### config.mk
export PLATFORM = ihp-sg13g2
export DESIGN_NAME = bot_intr_ctl
export DESIGN_NICKNAME = d
export VERILOG_FILES = /design/src/rtl/bot_if_pkg.sv /design/src/rtl/intr_timer.sv /design/src/rtl/bot_intr_ctl.sv
export SDC_FILE = /design/constraint.sdc
export NUM_CORES = 1
export LEC_CHECK = 0
export BUFFER_PORTS_ARGS = -buffer_cell sg13g2_buf_4
export CORE_UTILIZATION = 45
export CTS_CLUSTER_DIAMETER = 40
export CTS_CLUSTER_SIZE = 6
export DETAILED_ROUTE_END_ITERATION = 12
export PLACE_DENSITY = 0.75
export SLEW_MARGIN = 0
export SYNTH_ARGS = -nofsm -noshare
export SYNTH_HDL_FRONTEND = slang
export SYNTH_SLANG_ARGS = --single-unit
### constraint.sdc
create_clock -name clk -period 1.3 [get_ports clk]
set_input_delay 0.065 -clock clk [delete_from_list [all_inputs] [get_ports clk]]
set_output_delay 0.065 -clock clk [all_outputs]
set_load 0.02 [all_outputs]
### src/rtl/bot_if_pkg.sv
// Shared types and constants for the RojoBot interrupt sequencer.
// State encoding, counter width default and 100 MHz cycle constants.
package bot_if_pkg;

  typedef enum logic [1:0] {
    ST_IDLE = 2'd0,
    ST_REQ  = 2'd1,
    ST_HOLD = 2'd2
  } state_e;

  localparam int CNT_W_DEF    = 8;
  localparam int HOLDOFF_DEF  = 2;
  localparam int CLK_HZ       = 100_000_000;
  localparam int TIMEOUT_10MS = CLK_HZ / 100;

endpackage

### src/rtl/intr_timer.sv
// Down-counter with load and terminal count (tc = count is zero).
// Ports: clk, reset (sync, active-low), load/load_val, dec, tc.
module intr_timer #(
  parameter int W = 4
) (
  input  logic         clk,
  input  logic         reset,
  input  logic         load,
  input  logic [W-1:0] load_val,
  input  logic         dec,
  output logic         tc
);

  logic [W-1:0] cnt_q, cnt_d;

  always_comb begin
    cnt_d = cnt_q;
    if (load) begin
      cnt_d = load_val;
    end else if (dec && (cnt_q != '0)) begin
      cnt_d = cnt_q - 1'b1;
    end
  end

  always_ff @(posedge clk) begin
    if (!reset) cnt_q <= '0;
    else        cnt_q <= cnt_d;
  end

  assign tc = (cnt_q == '0);

endmodule

### src/rtl/bot_intr_ctl.sv
// RojoBot update -> KCPSM6 interrupt sequencer with holdoff, watchdog
// (BOT_INTR_TIMEOUT_EN) and status counters. Ports: clk, reset (sync,
// active-low), upd_sysregs, intr_mask, clear_status, interrupt,
// interrupt_ack, pending, intr_count, ovr_count, timeout_flag.
module bot_intr_ctl
  import bot_if_pkg::*;
#(
  parameter int CNT_W          = CNT_W_DEF,
  parameter int HOLDOFF_CYCLES = HOLDOFF_DEF,
  parameter int TIMEOUT_CYCLES = TIMEOUT_10MS
) (
  input  logic             clk,
  input  logic             reset,
  input  logic             upd_sysregs,
  input  logic             intr_mask,
  input  logic             clear_status,
  output logic             interrupt,
  input  logic             interrupt_ack,
  output logic             pending,
  output logic [CNT_W-1:0] intr_count,
  output logic [CNT_W-1:0] ovr_count,
  output logic             timeout_flag
);

  localparam int HOLD_N =
    (HOLDOFF_CYCLES < 1) ? 1 : HOLDOFF_CYCLES;
`ifdef BOT_INTR_TIMEOUT_EN
  localparam int WD_N =
    (TIMEOUT_CYCLES < 1) ? 1 : TIMEOUT_CYCLES;
  localparam int TMR_MAX =
    (WD_N > HOLD_N) ? WD_N : HOLD_N;
`else
  localparam int TMR_MAX = HOLD_N;
`endif
  localparam int TMR_W = $clog2(TMR_MAX + 1);

  // Timer is loaded with N-1 so tc fires in the N-th cycle.
  localparam logic [TMR_W-1:0] HOLD_LD = TMR_W'(HOLD_N - 1);
`ifdef BOT_INTR_TIMEOUT_EN
  localparam logic [TMR_W-1:0] WD_LD = TMR_W'(WD_N - 1);
`endif

  state_e             state_q, state_d;
  logic               pend_q, pend_d;
  logic [CNT_W-1:0]   ic_q, ic_d;
  logic [CNT_W-1:0]   oc_q, oc_d;
  logic               launch;
  logic               tmr_load;
  logic [TMR_W-1:0]   tmr_val;
  logic               tmr_dec;
  logic               tmr_tc;
`ifdef BOT_INTR_TIMEOUT_EN
  logic               to_q, to_d;
`endif

  intr_timer #(.W(TMR_W)) u_tmr (
    .clk      (clk),
    .reset    (reset),
    .load     (tmr_load),
    .load_val (tmr_val),
    .dec      (tmr_dec),
    .tc       (tmr_tc)
  );

  always_comb begin
    state_d  = state_q;
    pend_d   = pend_q;
    ic_d     = ic_q;
    oc_d     = oc_q;
    launch   = 1'b0;
    tmr_load = 1'b0;
    tmr_val  = HOLD_LD;
    tmr_dec  = 1'b0;
`ifdef BOT_INTR_TIMEOUT_EN
    to_d     = to_q;
`endif
    unique case (state_q)
      ST_IDLE: begin
        if (pend_q && !intr_mask) begin
          launch  = 1'b1;
          state_d = ST_REQ;
`ifdef BOT_INTR_TIMEOUT_EN
          tmr_load = 1'b1;
          tmr_val  = WD_LD;
`endif
        end
      end
      ST_REQ: begin
        // Ack beats a same-cycle watchdog expiry.
        if (interrupt_ack) begin
          state_d  = ST_HOLD;
          tmr_load = 1'b1;
          ic_d     = ic_q + 1'b1;
`ifdef BOT_INTR_TIMEOUT_EN
        end else if (tmr_tc) begin
          state_d  = ST_HOLD;
          tmr_load = 1'b1;
          to_d     = 1'b1;
        end else begin
          tmr_dec  = 1'b1;
`endif
        end
      end
      ST_HOLD: begin
        if (tmr_tc) state_d = ST_IDLE;
        else        tmr_dec = 1'b1;
      end
      default: state_d = ST_IDLE;
    endcase

    // A new event is only lost when one is already waiting and
    // is not being moved into flight this cycle.
    if (upd_sysregs && pend_q && !launch && (oc_q != '1)) begin
      oc_d = oc_q + 1'b1;
    end
    if (launch)      pend_d = 1'b0;
    if (upd_sysregs) pend_d = 1'b1;

    if (clear_status) begin
      ic_d = '0;
      oc_d = '0;
`ifdef BOT_INTR_TIMEOUT_EN
      to_d = 1'b0;
`endif
    end
  end

  always_ff @(posedge clk) begin
    if (!reset) begin
      state_q <= ST_IDLE;
      pend_q  <= 1'b0;
      ic_q    <= '0;
      oc_q    <= '0;
    end else begin
      state_q <= state_d;
      pend_q  <= pend_d;
      ic_q    <= ic_d;
      oc_q    <= oc_d;
    end
  end

`ifdef BOT_INTR_TIMEOUT_EN
  always_ff @(posedge clk) begin
    if (!reset) to_q <= 1'b0;
    else        to_q <= to_d;
  end
  assign timeout_flag = to_q;
`else
  assign timeout_flag = 1'b0;
`endif

  assign interrupt  = (state_q == ST_REQ);
  assign pending    = pend_q;
  assign intr_count = ic_q;
  assign ovr_count  = oc_q;

endmodule
### ihp-sg13g2_excerpts/config.mk
# Excerpt of ihp-sg13g2/config.mk
# The design's config.mk overrides what is set with ?=.
export DONT_USE_CELLS += \
sg13g2_lgcp_1 \
sg13g2_sighold \
sg13g2_slgcp_1 \
sg13g2_dfrbp_2
export IO_PLACER_V ?= Metal2
export IO_PLACER_H ?= Metal3
export CORE_MARGIN ?= 17.5
export PLACE_DENSITY ?= 0.65
export MIN_ROUTING_LAYER    ?= Metal2
export MAX_ROUTING_LAYER    ?= Metal5
### ihp-sg13g2_excerpts/tech.lef
# Excerpt of ihp-sg13g2/lef/sg13g2_tech.lef
LAYER Metal1
  TYPE ROUTING ;
  DIRECTION HORIZONTAL ;
  PITCH 0.42 ;
  WIDTH 0.16 ;
END Metal1
LAYER Metal2
  TYPE ROUTING ;
  DIRECTION VERTICAL ;
  PITCH 0.48 ;
  WIDTH 0.20 ;
END Metal2
LAYER Metal3
  TYPE ROUTING ;
  DIRECTION HORIZONTAL ;
  PITCH 0.42 ;
  WIDTH 0.20 ;
END Metal3
LAYER Metal4
  TYPE ROUTING ;
  DIRECTION VERTICAL ;
  PITCH 0.48 ;
  WIDTH 0.20 ;
END Metal4
LAYER Metal5
  TYPE ROUTING ;
  DIRECTION HORIZONTAL ;
  PITCH 0.42 ;
  WIDTH 0.20 ;
END Metal5
# Excerpt of ihp-sg13g2/lef/sg13g2_stdcell.lef
SITE CoreSite
  CLASS CORE ;
  SIZE 0.48 BY 3.78 ;
END CoreSite
### ihp-sg13g2_excerpts/setRC.tcl
# Excerpt of ihp-sg13g2/setRC.tcl
# Resistance in kohm and capacitance in pF, per um of wire. Final timing uses extracted values instead.
set_layer_rc -layer Metal2 -resistance 2.53519E-03 -capacitance 1.69121E-04
set_layer_rc -layer Metal3 -resistance 1.54329E-03 -capacitance 1.82832E-04
set_layer_rc -layer Metal4 -resistance 6.31424E-04 -capacitance 1.66454E-04
set_layer_rc -layer Metal5 -resistance 6.84051E-04 -capacitance 8.57431E-05
set_wire_rc -signal -resistance 2.07259E-03 -capacitance 1.73072E-04
set_wire_rc -clock -resistance 2.48603E-03 -capacitance 1.44812E-04
### ihp-sg13g2_excerpts/cells.lib
/* An excerpt, not the whole library; the values are those that the flow read. Cells: for some kinds
   of gate, the type with the most instances after synthesis of run 1. It also covers part of the
   worst setup path after layout of run 1. Some of that path's arcs have their delay table, in full.
   Where several tables fit an arc's edges, the slowest sets its delay; tables that set no delay on
   this path are left out. Other cells, attributes and tables are omitted. */
/* ihp-sg13g2/lib/sg13g2_stdcell_typ_1p20V_25C.lib */
library (sg13g2_stdcell_typ_1p20V_25C) {
  delay_model : table_lookup;
  capacitive_load_unit (1,pf);
  leakage_power_unit : "1pW";
  time_unit : "1ns";
  voltage_unit : "1V";
  input_threshold_pct_fall : 50;
  input_threshold_pct_rise : 50;
  nom_temperature : 25;
  nom_voltage : 1.2;
  output_threshold_pct_fall : 50;
  output_threshold_pct_rise : 50;
  slew_lower_threshold_pct_fall : 20;
  slew_lower_threshold_pct_rise : 20;
  slew_upper_threshold_pct_fall : 80;
  slew_upper_threshold_pct_rise : 80;
  operating_conditions (sg13g2_stdcell_typ_1p20V_25C) {
    process : 1;
    temperature : 25;
    voltage : 1.2;
  }
  lu_table_template (TIMING_DELAY_7x7ds1) {
    variable_1 : input_net_transition;
    variable_2 : total_output_net_capacitance;
  }
  cell (sg13g2_a21o_1) {
    area : 12.7008;
    pin (X) {
      direction : "output";
      function : "((A1*A2)+B1)";
      max_capacitance : 0.3;
      timing () {
        related_pin : "A2";
        timing_sense : positive_unate;
        timing_type : combinational;
        when : "!B1";
        cell_fall (TIMING_DELAY_7x7ds1) {
          index_1 ("0.0186, 0.0966, 0.174, 0.3294, 0.6408, 1.263, 2.5074");
          index_2 ("0.001, 0.0234, 0.039, 0.0648, 0.108, 0.18, 0.3");
          values ( \
            "0.100553, 0.165033, 0.201213, 0.259171, 0.355489, 0.515701, 0.782203", \
            "0.131804, 0.196942, 0.23306, 0.291116, 0.387456, 0.548023, 0.814058", \
            "0.153553, 0.220067, 0.256482, 0.31468, 0.411171, 0.57123, 0.837844", \
            "0.18601, 0.25557, 0.292401, 0.350942, 0.447564, 0.607951, 0.87445", \
            "0.229472, 0.306266, 0.343796, 0.40263, 0.499519, 0.660145, 0.926723", \
            "0.282862, 0.371853, 0.412092, 0.472445, 0.56862, 0.728643, 0.996356", \
            "0.351107, 0.459021, 0.503041, 0.567354, 0.664991, 0.826321, 1.09324" \
          );
        }
      }
    }
    pin (A1) {
      direction : "input";
      capacitance : 0.00271758;
    }
    pin (A2) {
      direction : "input";
      capacitance : 0.00280734;
    }
    pin (B1) {
      direction : "input";
      capacitance : 0.00263163;
    }
  }
  cell (sg13g2_a21oi_1) {
    area : 9.072;
    cell_leakage_power : 114.477;
    pin (Y) {
      direction : "output";
      function : "!((A1*A2)+B1)";
      max_capacitance : 0.3;
    }
    pin (A1) {
      direction : "input";
      capacitance : 0.00301392;
    }
    pin (A2) {
      direction : "input";
      capacitance : 0.00304949;
    }
    pin (B1) {
      direction : "input";
      capacitance : 0.00287829;
    }
  }
  cell (sg13g2_dfrbpq_1) {
    area : 48.9888;
    cell_leakage_power : 510.516;
    pin (Q) {
      direction : "output";
      function : "IQ";
      max_capacitance : 0.3;
      timing () {
        related_pin : "CLK";
        timing_sense : non_unate;
        timing_type : rising_edge;
        cell_rise (TIMING_DELAY_7x7ds1) {
          index_1 ("0.0186, 0.0966, 0.174, 0.3294, 0.6408, 1.263, 2.5074");
          index_2 ("0.001, 0.0234, 0.039, 0.0648, 0.108, 0.18, 0.3");
          values ( \
            "0.156312, 0.221556, 0.264872, 0.336742, 0.456284, 0.655461, 0.98727", \
            "0.193883, 0.259702, 0.303134, 0.374646, 0.494267, 0.693571, 1.02603", \
            "0.219552, 0.28525, 0.328671, 0.400172, 0.519756, 0.718981, 1.05283", \
            "0.258003, 0.323679, 0.367198, 0.438686, 0.558207, 0.75734, 1.0894", \
            "0.313349, 0.378983, 0.422406, 0.494019, 0.613563, 0.812697, 1.14462", \
            "0.389671, 0.455303, 0.498808, 0.570266, 0.689911, 0.889149, 1.22102", \
            "0.492522, 0.55849, 0.601935, 0.673454, 0.793027, 0.992345, 1.32417" \
          );
        }
      }
    }
    pin (CLK) {
      direction : "input";
      capacitance : 0.00276968;
    }
    pin (D) {
      direction : "input";
      capacitance : 0.00141962;
    }
    pin (RESET_B) {
      direction : "input";
      capacitance : 0.00508666;
    }
    ff (IQ,IQN) {
      clear : "RESET_B'";
      clocked_on : "CLK";
      next_state : "D";
    }
  }
  cell (sg13g2_inv_1) {
    area : 5.4432;
    cell_leakage_power : 63.0032;
    pin (Y) {
      direction : "output";
      function : "!(A)";
      max_capacitance : 0.3;
    }
    pin (A) {
      direction : "input";
      capacitance : 0.00286745;
    }
  }
  cell (sg13g2_nor2_1) {
    area : 7.2576;
    cell_leakage_power : 82.9235;
    pin (Y) {
      direction : "output";
      function : "!(A+B)";
      max_capacitance : 0.3;
    }
    pin (A) {
      direction : "input";
      capacitance : 0.00304068;
    }
    pin (B) {
      direction : "input";
      capacitance : 0.00291906;
    }
  }
}
* The excerpt's cells in the synthesized netlist of run 1
Cells by type:
- dfrbpq_1 | count 21, area of all instances 1028.8 sq um
- nor2_1 | count 15, area of all instances 108.9 sq um
- a21oi_1 | count 9, area of all instances 81.6 sq um
- inv_1 | count 9, area of all instances 49.0 sq um
- a21o_1 | count 4, area of all instances 50.8 sq um
- other types (23) | count 56, area of all instances 606.0 sq um
- all cells | count 114, area of all instances 1925.1 sq um

* Slew, load and delay along the final worst setup path of run 1
Extracted parasitics: loads include the wires, and delays are computed at the effective capacitance, not at the whole load.
Launch: path kind reg-to-reg, launch clock arrival 0.1931 ns
Arc by arc:
- dfrbpq_1 | arc CLK to Q, edge in and out rise to rise, wire delay to the input 0.0000 ns, input slew 0.0614 ns, load 0.0259 pF, arc delay 0.2493 ns
- and4_2 | arc C to X, edge in and out rise to rise, wire delay to the input 0.0002 ns, input slew 0.1110 ns, load 0.0162 pF, arc delay 0.2305 ns
- a221oi_1 | arc B1 to Y, edge in and out rise to fall, wire delay to the input 0.0002 ns, input slew 0.0656 ns, load 0.0062 pF, arc delay 0.0881 ns
- buf_1 | arc A to X, edge in and out fall to fall, wire delay to the input 0.0000 ns, input slew 0.0860 ns, load 0.0341 pF, arc delay 0.1610 ns
- a21o_1 | arc A2 to X, edge in and out fall to fall, wire delay to the input 0.0004 ns, input slew 0.1112 ns, load 0.0048 pF, arc delay 0.1470 ns
- a21oi_1 | arc A1 to Y, edge in and out fall to rise, wire delay to the input 0.0000 ns, input slew 0.0327 ns, load 0.0049 pF, arc delay 0.0744 ns
At the end point: data arrival time 1.1444 ns, required time 1.3671 ns, setup slack 0.2226 ns

==> metrics.yaml, run 1 <==
run_status:
  outcome: "finished clean"
place:
  port_buffers: 23
  hpwlAfterDp_um: 2590
  dp.cells: 157
  dp_slack_ns: 0.270
  gp_congestion: 0.471
routing:
  wire_per_inst_um: 19.4
  ant_nets: 0
  first_pass_iters: 4
  via_count: 876
  viasPerCell: 5.31
  wirelength_um: 3200
  drt_iter0_drc: 42
  route.detailed.drc: 0
clocking:
  cts-buffers-inserted: 5
  post-cts-setup-buffers: 0
  clock_latency_ns: 0.20
  clkTransAtPathRegs_ns: 0.06
  cts_resized: 0
  clock-root-buffer: "buf_2"
  htree_levels: 2
  cts_sinks: 21
  clockBufferDepth: 2
  cts_hold_buffers: 0
  cts_tree: "done"
worst_setup_path:
  endpoint_kind: "flip-flop"
  cp.required_ns: 1.37
  crit_type: "flip-flop to flip-flop"
  cp_data_arrival_time_ns: 1.14
  crit_fanout: 8
  critical_path.top_delay_family: "compound AO/OA/AOI/OAI gates"
  cp-start-kind: "flip-flop"
  path_cells: "and4_2 -> a221oi_1 -> buf_1 -> a21o_1 -> a21oi_1"
  cp_slowest_cell: "dfrbpq_1"
  path_buf_inv: 1
  slowest_delay_ns: 0.25
logic_synthesis:
  ys_seq_elements: 21
  synth_cell_types: 28
  syn_area_um2: 1930
  yosys-top-cells-area: "dfrbpq_1 53%, nor2_1 5.7%, xnor2_1 4.5%"
  yosysWarnings: 1
  yosysTopAreaCell: "dfrbpq_1"
  synth-seq-area-share_pct: 53.4
  synth_top_area_share_pct: 53.4
  postSynthCellCount: 114
  syn_area_per_cell_um2: 16.9
timing:
  setup_ws_ns: 0.223
  finalSetupTns_ns: 0
  slew_viol_final: 0
  tightest_slew_ns: 0.205
  rsz0062_at_grt: "false"
  drv_fanout: 0
  max_freq_mhz: 928
  finalSetupViolCount: 0
  holdWs_ns: 0.0277
  period_share_pct: 82.9
  relSlewSlack_pct: 91.8
  hold_violations: 0
  fin_worst_skew_ns: 0.0125
  min_period_ns: 1.08
pwr:
  peakVddDrop_v: 0.00203
  netSwitchingFraction_pct: 15.3
  power.internal_mw: 0.978
  power.share.sequential_pct: 75.9
  power_leakage_nw: 102
  power.density_nw_per_um2: 470
  p_sw_mw: 0.177
  p_comb_share_pct: 4.4
  pwr-share-clk_pct: 19.7
  total_power_mw: 1.16
run:
  cap_violations: 0
final_layout:
  instances_no_fill: 165
  final_common_cell: "buf_4"
  num_antenna_cells: 0
  layout.nets: 170
  drive_gt1_share_pct: 18.8
  mostFrequentLayoutCells: "23 x buf_4, 21 x dfrbpq_1, 21 x tiehi, 15 x nor2_1, 12 x inv_1"
  area_growth_pct: 27.6
worst_hold_path:
  hold_path_class: "input port to flip-flop"
floorplan:
  start_util_pct: 49.1
  taps: 0
  die_w_um: 100
  io_pins: 25
  core_um2: 3920
  die_h_um: 100
  die-area_um2: 10100
  rows: 16
grt:
  track_usage_pct: 5.06
  antenna_found_initial: 0
  overflow: 0
  grt_pass1_vias: 935
  grt_start_max_net_pins: 9
  grt_pass1_wl_um: 5390
[cell families (layout without fill, tap and decap cells)]
| kind of cell | Yosys count | after routing | synth area share (%) |
|---|---|---|---|
| simple gates | 53 | 53 | 25.4 |
| other cells | 2 | 22 | 0.754 |
| mux | 1 | 1 | 0.943 |
| buf+inv | 13 | 44 | 4.52 |
| xor+xnor | 9 | 9 | 6.79 |
| flops | 21 | 21 | 53.4 |
| compound gates | 15 | 15 | 8.11 |
[cells in the mapped netlist]
cell type  instances
o21ai_1            1
mux2_1             1
nand3_1            8
buf_2              1
xnor2_1            6
or3_2              1
a21o_1             4
nor2_1            15
nor3_1             5
xor2_1             3
nor4_1             3
and4_2             2
dfrbpq_1          21
inv_1              9
nand2b_1           3
buf_4              1
tielo              1
nand2_1            5
and3_1             1
and2_1             5
and4_1             2
a221oi_1           1
buf_1              2
nand4_1            1
tiehi              1
nand3b_1           1
nor2b_1            1
a21oi_1            9
[sequential cells by signal (all words and copies together), names as in the netlist]
| signal | flops |
|---|---|
| pending | 1 |
| ovr_count | 8 |
| u_tmr.cnt_q | 2 |
| state_q | 2 |
| intr_count | 8 |
[worst register-to-register path, stage by stage (launching register included)]
cell      delay (ns)
dfrbpq_1        0.25
and4_2          0.23
a221oi_1        0.09
buf_1           0.16
a21o_1          0.15
a21oi_1         0.07
[power by group through the flow]
| stage | logic, mW | clock network, mW | registers (mW) |
|---|---|---|---|
| 5_1_grt | 0.0576 | 0.264 | 0.874 |
| 3_5_place_dp | 0.0498 | 0 | 0.894 |
| 6_report | 0.0512 | 0.227 | 0.877 |
| 4_1_cts | 0.0502 | 0.235 | 0.876 |
| 3_3_place_gp | 0.0499 | 0 | 0.893 |
| 2_1_floorplan | 0.0289 | 0 | 0.894 |
[stage by stage]
stage / cell area [µm²] / utilization [%]
detailed placement: 2400 / 61.1
floorplan: 2070 / -
global route: 2460 / 62.7
finish: 2460 / 62.7
global placement: 2400 / 61.1
CTS: 2460 / 62.7
[per-layer routing]
layer,routed length [µm],share of wire (%),track usage (%),vias up
Metal1,-,-,-,476
Metal2,1720,54,12.8,365
Metal3,1280,40,7.35,35
Metal4,204,6.4,0.846,0
Metal5,0,0,0,-
[layout make-up]
type | instances | area [µm²]
Clock buffer | 5 | 45.4
Clock inverter | 3 | 16.3
Fill cell | 215 | 1460
Inverter | 9 | 49.0
Multi-Input combinational cell | 78 | 795
Sequential cell | 21 | 1030
Tie cell | 22 | 160
Timing Repair Buffer | 27 | 363
[worst paths after layout]
kind         slack, ns  cells after the start                   startpoint                     endpoint
max reg2reg       0.22                      5    ovr_count[0]$_SDFFE_PP0P_    ovr_count[3]$_SDFFE_PP0P_
min reg2reg       0.31                      2  u_tmr.cnt_q[1]$_SDFFE_PP0P_  u_tmr.cnt_q[1]$_SDFFE_PP0P_
min               0.03                      2                        reset      state_q[1]$_SDFFE_PN0P_
max               0.22                      5    ovr_count[0]$_SDFFE_PP0P_    ovr_count[3]$_SDFFE_PP0P_
No activity file was read; power rests on OpenSTA's default activity.
==> run 2: changes to the inputs <==
--- a/config.mk
+++ b/config.mk
@@ -5,6 +5,7 @@
 export SDC_FILE = /design/constraint.sdc
 export NUM_CORES = 1
 export LEC_CHECK = 0
+export ABC_AREA = 1
 export BUFFER_PORTS_ARGS = -buffer_cell sg13g2_buf_4
 export CORE_UTILIZATION = 45
 export CTS_CLUSTER_DIAMETER = 40
==> constraint.sdc (replaced) <==
create_clock -name clk -period 1 [get_ports clk]
set_input_delay 0.05 -clock clk [delete_from_list [all_inputs] [get_ports clk]]
set_output_delay 0.05 -clock clk [all_outputs]
set_load 0.02 [all_outputs]
==> run 2 against run 1 <==
Against the previous run:
- the flow now finishes with violations (setup timing)
- sequential share of layout area is 2.6 points lower
- die area decreased by 3.1%
- final cell count increased by 17%
- utilization up 6.1 points
- register-to-register slack got worse by 0.28 ns
- critical path depth increased by 4
- via count grew 8.2%
- fmax increased by 1.9%
- flip-flop and latch count is the same
- largest cell class unchanged
==> metrics.yaml, run 2 <==
floorplan:
  die-area_um2: 9770
  die_h_um: 98.8
  rows: 16
  io_pins: 25
  die_w_um: 98.8
  start_util_pct: 47.9
  taps: 0
  core_um2: 3830
timing:
  slew_viol_final: 0
  fin_worst_skew_ns: 0.00707
  finalSetupTns_ns: -0.174
  drv_fanout: 0
  setup_ws_ns: -0.0577
  finalSetupViolCount: 6
  relSlewSlack_pct: 92.4
  hold_violations: 0
  max_freq_mhz: 945
  min_period_ns: 1.06
  tightest_slew_ns: 0.191
  period_share_pct: 106
  rsz0062_at_grt: "true"
logic_synthesis:
  yosysWarnings: 1
  synth_cell_types: 21
  postSynthCellCount: 120
  synth-seq-area-share_pct: 56.1
  yosysTopAreaCell: "dfrbpq_1"
  syn_area_per_cell_um2: 15.3
  syn_area_um2: 1830
  synth_top_area_share_pct: 56.1
  ys.flop_type: "dfrbpq_1"
  yosys-top-cells-area: "dfrbpq_1 56%, nor2_1 8.3%, nand2_1 5.5%"
  ys_seq_elements: 21
  synthTopCellsByCount: "21 x dfrbpq_1, 21 x nor2_1, 16 x inv_1"
routing:
  first_pass_iters: 4
  viasPerCell: 4.91
  wirelength_um: 3450
  top_layer: "Metal4"
  route.detailed.drc: 0
  via_count: 948
  ant_nets: 0
  wl_metal4_um: 60
  wl_metal2_um: 1970
  drt_iter0_drc: 46
  dr_wl_metal3_um: 1430
  wire_per_inst_um: 17.9
worst_setup_path:
  slowest_delay_ns: 0.20
  endpoint_kind: "flip-flop"
  path_buf_inv: 1
  crit_type: "flip-flop to flip-flop"
  cp_slowest_cell: "dfrbpq_2"
  cp-start-kind: "flip-flop"
  critical_path.top_delay_family: "simple AND/OR/NAND/NOR gates"
  path_cells: "nand3_1 -> nor2b_2 -> nand2_2 -> nor2_2 -> nand2_2 -> nand2_2 -> buf_1 -> nand2_2 -> a21oi_2"
  cp_data_arrival_time_ns: 1.14
  crit_fanout: 6
  crit_path_frequent_cell: "nand2_2"
  cp.required_ns: 1.08
grt:
  grt_start_max_net_pins: 8
  grt_pass1_wl_um: 5190
  track_usage_pct: 4.96
  overflow: 0
  antenna_found_initial: 0
  grt_pass1_vias: 914
final_layout:
  fill_cells: 192
  mostFrequentLayoutCells: "23 x buf_4, 21 x tiehi, 19 x buf_1, 18 x nor2_1, 17 x dfrbpq_1"
  drive_gt1_share_pct: 31.1
  num_antenna_cells: 0
  area_growth_pct: 43.6
  instances_no_fill: 193
  layout.nets: 198
  final_common_cell: "buf_4"
clocking:
  clock_latency_ns: 0.20
  cts_sinks: 21
  cts-buffers-inserted: 5
  clockBufferDepth: 2
  cts_tree: "done"
  htree_levels: 2
  clock-root-buffer: "buf_2"
  clkTransAtPathRegs_ns: 0.07
run:
  cap_violations: 0
place:
  port_buffers: 23
  dp.cells: 171
  hpwlAfterDp_um: 2540
  gp_congestion: 0.490
run_status:
  outcome: "finished, violations left"
  violations: "setup timing"
pwr:
  peakVddDrop_v: 0.00459
  power_leakage_nw: 88.9
  power.density_nw_per_um2: 575
worst_hold_path:
  hold_path_class: "input port to flip-flop"
-- run 2: cell types whose count changed after synthesis, moves of 3 or more --
| cell | change |
|---|---|
| nand2_1 | +9 |
| nor2_1 | +6 |
| and2_1 | -5 |
| nor2b_1 | +4 |
| a21o_1 | -4 |
| xor2_1 | -3 |
| o21ai_1 | +6 |
| nor3_1 | +5 |
| xnor2_1 | -5 |
| nand3_1 | -3 |
| inv_1 | +7 |
-- run 2: cell type report --
| type | instances | area [µm²] | area share (%) |
|---|---|---|---|
| tie | 22 | 160 | 6.06 |
| clock inverter | 3 | 16.3 | 0.620 |
| inverter | 17 | 103 | 3.93 |
| timing repair buffer | 46 | 515 | 19.6 |
| multi-input combinational | 79 | 758 | 28.8 |
| clock buffer | 5 | 45.4 | 1.72 |
| sequential | 21 | 1040 | 39.3 |
-- run 2: kinds of logic (layout without fill, tap and decap cells) --
kind of cell | Yosys count | after routing | share of synthesized area [%]
compound gates | 15 | 15 | 7.42
buf+inv | 18 | 71 | 5.74
other cells | 2 | 22 | 0.791
flops | 21 | 21 | 56.1
simple gates | 63 | 63 | 29.2
xor+xnor | 1 | 1 | 0.791
-- run 2: where the power goes --
group | internal (mW) | switching (mW)
registers | 1.14 | 0.00462
clock network | 0.109 | 0.185
logic | 0.0329 | 0.0464
-- run 2: metal layers --
metal	global-route usage, %	vias to the layer above
Metal1	-	521
Metal4	0	0
Metal5	0	-
Metal2	12.8	409
Metal3	7.70	18
-- run 2: worst paths after layout --
kind,from,end,slack [ns],cells after the start
worst min register to register,u_tmr.cnt_q[1]$_SDFFE_PP0P_,u_tmr.cnt_q[1]$_SDFFE_PP0P_,0.31,2
worst max register to register,ovr_count[0]$_SDFFE_PP0P_,ovr_count[2]$_SDFFE_PP0P_,-0.06,9
worst min-delay path,upd_sysregs,pending$_SDFFE_PN0P_,0.05,3
worst max-delay path,ovr_count[0]$_SDFFE_PP0P_,ovr_count[2]$_SDFFE_PP0P_,-0.06,9
-- run 2: metrics by stage --
stage	util, %	setup slack, ns	hold slack (ns)	instance area (µm²)	power, mW
2_1_floorplan	-	-0.0321	0.143	1990	1.20
3_3_place_gp	62.3	0.0266	0.216	2390	1.23
3_5_place_dp	62.3	-0.0246	0.217	2390	1.23
4_1_cts	64.3	-0.0192	0.00464	2470	1.51
5_1_grt	68.8	-0.151	0.0502	2630	1.56
6_report	68.8	-0.0577	0.0516	2630	1.52
-- run 2: timing repair --
action | CTS | global route
hold buffers | 0 | 1
setup endpoints to repair | 5 | 12
pin swaps | 1 | 9
endpoints found under the hold margin | 0 | 1
setup buffers | 2 | 11
cloned | 0 | 0
resized for setup | 1 | 19
-- run 2: worst register-to-register path: stages, from the launching register on --
cell and delay [ns]:
dfrbpq_2 0.20, nand3_1 0.11, nor2b_2 0.08, nand2_2 0.07
nor2_2 0.10, nand2_2 0.09, nand2_2 0.08, buf_1 0.10
nand2_2 0.05, a21oi_2 0.05
==> run 3: changes to the inputs <==
--- a/config.mk
+++ b/config.mk
@@ -6,12 +6,14 @@
 export NUM_CORES = 1
 export LEC_CHECK = 0
 export ABC_AREA = 1
+export ABC_CLOCK_PERIOD_IN_PS = 1000
 export BUFFER_PORTS_ARGS = -buffer_cell sg13g2_buf_4
 export CORE_UTILIZATION = 45
 export CTS_CLUSTER_DIAMETER = 40
 export CTS_CLUSTER_SIZE = 6
 export DETAILED_ROUTE_END_ITERATION = 12
-export PLACE_DENSITY = 0.75
+export PLACE_DENSITY = 0.68
+export REMOVE_ABC_BUFFERS = 1
 export SLEW_MARGIN = 0
 export SYNTH_ARGS = -nofsm -noshare
 export SYNTH_HDL_FRONTEND = slang
==> run 3 against run 2 <==
Against the previous run:
- the run still ends with setup timing unresolved
- final area rose by 1.2%
- sequential power is essentially flat
- clock power fell by 3%
- final cell count up 1.0%
- combinational power increased by 6.8%
- critical endpoint is now intr_count[7]$_SDFFE_PP0P_
==> metrics.yaml, run 3 (synthesized netlist as in run 2, its figures left out) <==
run_status:
  outcome: "finished, violations left"
  violations: "setup timing"
clocking:
  htree_levels: 2
  cts_tree: "done"
  clkTransAtPathRegs_ns: 0.06
  clockBufferDepth: 2
  cts_sinks: 21
  clock-root-buffer: "buf_2"
  cts-buffers-inserted: 5
  clock_latency_ns: 0.19
place:
  dp_slack_ns: -0.0463
  gp_congestion: 0.471
  port_buffers: 23
  hpwlAfterDp_um: 2630
worst_setup_path:
  regToRegSetupSlack_ns: -0.03
  endpoint_kind: "flip-flop"
  endpoint: "intr_count[7]$_SDFFE_PP0P_"
  r2r-start: "state_q[1]$_SDFFE_PN0P_"
  cp-start-kind: "flip-flop"
  r2r_end: "intr_count[7]$_SDFFE_PP0P_"
  crit_path_start: "state_q[1]$_SDFFE_PN0P_"
  cp_data_arrival_time_ns: 1.11
  r2r_cells: 8
  cp.required_ns: 1.08
  crit_type: "flip-flop to flip-flop"
  crit_fanout: 4
timing:
  holdWs_ns: 0.0627
  period_share_pct: 103
  finalSetupTns_ns: -0.0311
  min_period_ns: 1.03
  finalSetupViolCount: 1
  relSlewSlack_pct: 93.8
  fin_worst_skew_ns: 0.00174
  max_freq_mhz: 970
  rsz0062_at_grt: "true"
  tightest_slew_ns: 0.157
  drv_fanout: 0
  slew_viol_final: 0
  hold_violations: 0
  setup_ws_ns: -0.0311
floorplan:
  die_w_um: 98.8
  taps: 0
  rows: 16
  core_um2: 3830
  start_util_pct: 47.9
  die-area_um2: 9770
  io_pins: 25
  die_h_um: 98.8
worst_hold_path:
  min_from: "upd_sysregs"
  hold_path_class: "input port to flip-flop"
pwr:
  p_comb_share_pct: 5.6
  power.share.sequential_pct: 75.5
  power_leakage_nw: 85.4
  power.internal_mw: 1.28
  netSwitchingFraction_pct: 15.2
  p_sw_mw: 0.230
  power.density_nw_per_um2: 567
  pwr-share-clk_pct: 18.9
  peakVddDrop_v: 0.00339
  total_power_mw: 1.51
final_layout:
  drive_gt1_share_pct: 29.2
  area_growth_pct: 45.3
  fin_util_pct: 69.6
  final_common_cell: "buf_4"
  layout.nets: 200
  mostFrequentLayoutCells: "23 x buf_4, 21 x tiehi, 21 x buf_1"
  num_antenna_cells: 0
grt:
  track_usage_pct: 5.09
  grt_pass1_wl_um: 5260
  grt_start_max_net_pins: 8
  antenna_found_initial: 0
  grt_pass1_vias: 953
  overflow: 0
routing:
  viasPerCell: 4.77
  wirelength_um: 3470
  first_pass_iters: 4
  ant_nets: 0
  wl_metal4_um: 28
  drt_iter0_drc: 29
  dr_wl_metal3_um: 1420
  wire_per_inst_um: 17.8
  via_count: 930
  wl_metal2_um: 2020
  route.detailed.drc: 0
run:
  cap_violations: 0
[run 3: layer usage]
layer / up-vias / global-route usage [%] / share of wire (%)
Metal1: 525 / - / -
Metal2: 397 / 13.3 / 58
Metal3: 8 / 7.74 / 41
Metal4: 0 / 0 / 0.81
Metal5: - / 0 / 0
[run 3: metrics by stage]
step	area, µm²	instances
2_1_floorplan	1970	139
3_3_place_gp	2410	176
3_5_place_dp	2410	176
4_1_cts	2520	187
5_1_grt	2670	195
6_report	2670	195
[run 3: final cells by class]
cell class	instances	area (µm²)
fillers	203	1170
tie cells	22	160
clock inverters	3	16.3
flip-flops and latches	21	1030
multi-input cells	79	766
inverters	17	99.8
repair buffers	48	544
clock buffers	5	45.4
[run 3: what timing repair did]
item,in CTS,in global routing
gates resized for setup,7,17
setup buffers,3,7
hold endpoints to repair,0,1
hold buffers,0,1
setup endpoints to repair,8,11
pin swaps,2,5
[run 3: worst min path at each step]
stage | endpoint | slack (ns) | depth (start not counted)
2_1_floorplan | u_tmr.cnt_q[1]$_SDFFE_PP0P_ | 0.14 | 2
5_1_grt | state_q[0]$_SDFFE_PN0P_ | 0.05 | 3
3_5_place_dp | u_tmr.cnt_q[1]$_SDFFE_PP0P_ | 0.22 | 3
6_report | pending$_SDFFE_PN0P_ | 0.06 | 3
3_3_place_gp | u_tmr.cnt_q[1]$_SDFFE_PP0P_ | 0.22 | 3
4_1_cts | u_tmr.cnt_q[1]$_SDFFE_PP0P_ | 0.005 | 3
[run 3: critical path, stage by stage (launching register included)]
cell and delay [ns]:
dfrbpq_2 0.21, inv_4 0.03, nand3_1 0.13, nor3_2 0.11, nand3_1 0.14, nor2b_2 0.11, nand2_2 0.07, nand2b_2 0.03
nor2b_2 0.08
[run 3: power groups by stage]
stage	Clock [mW]	Combinational [mW]	Sequential [mW]
4_1_cts	0.298	0.0715	1.14
6_report	0.285	0.0848	1.14
3_3_place_gp	0	0.0676	1.16
2_1_floorplan	0	0.0346	1.16
3_5_place_dp	0	0.0691	1.16
5_1_grt	0.332	0.0948	1.14
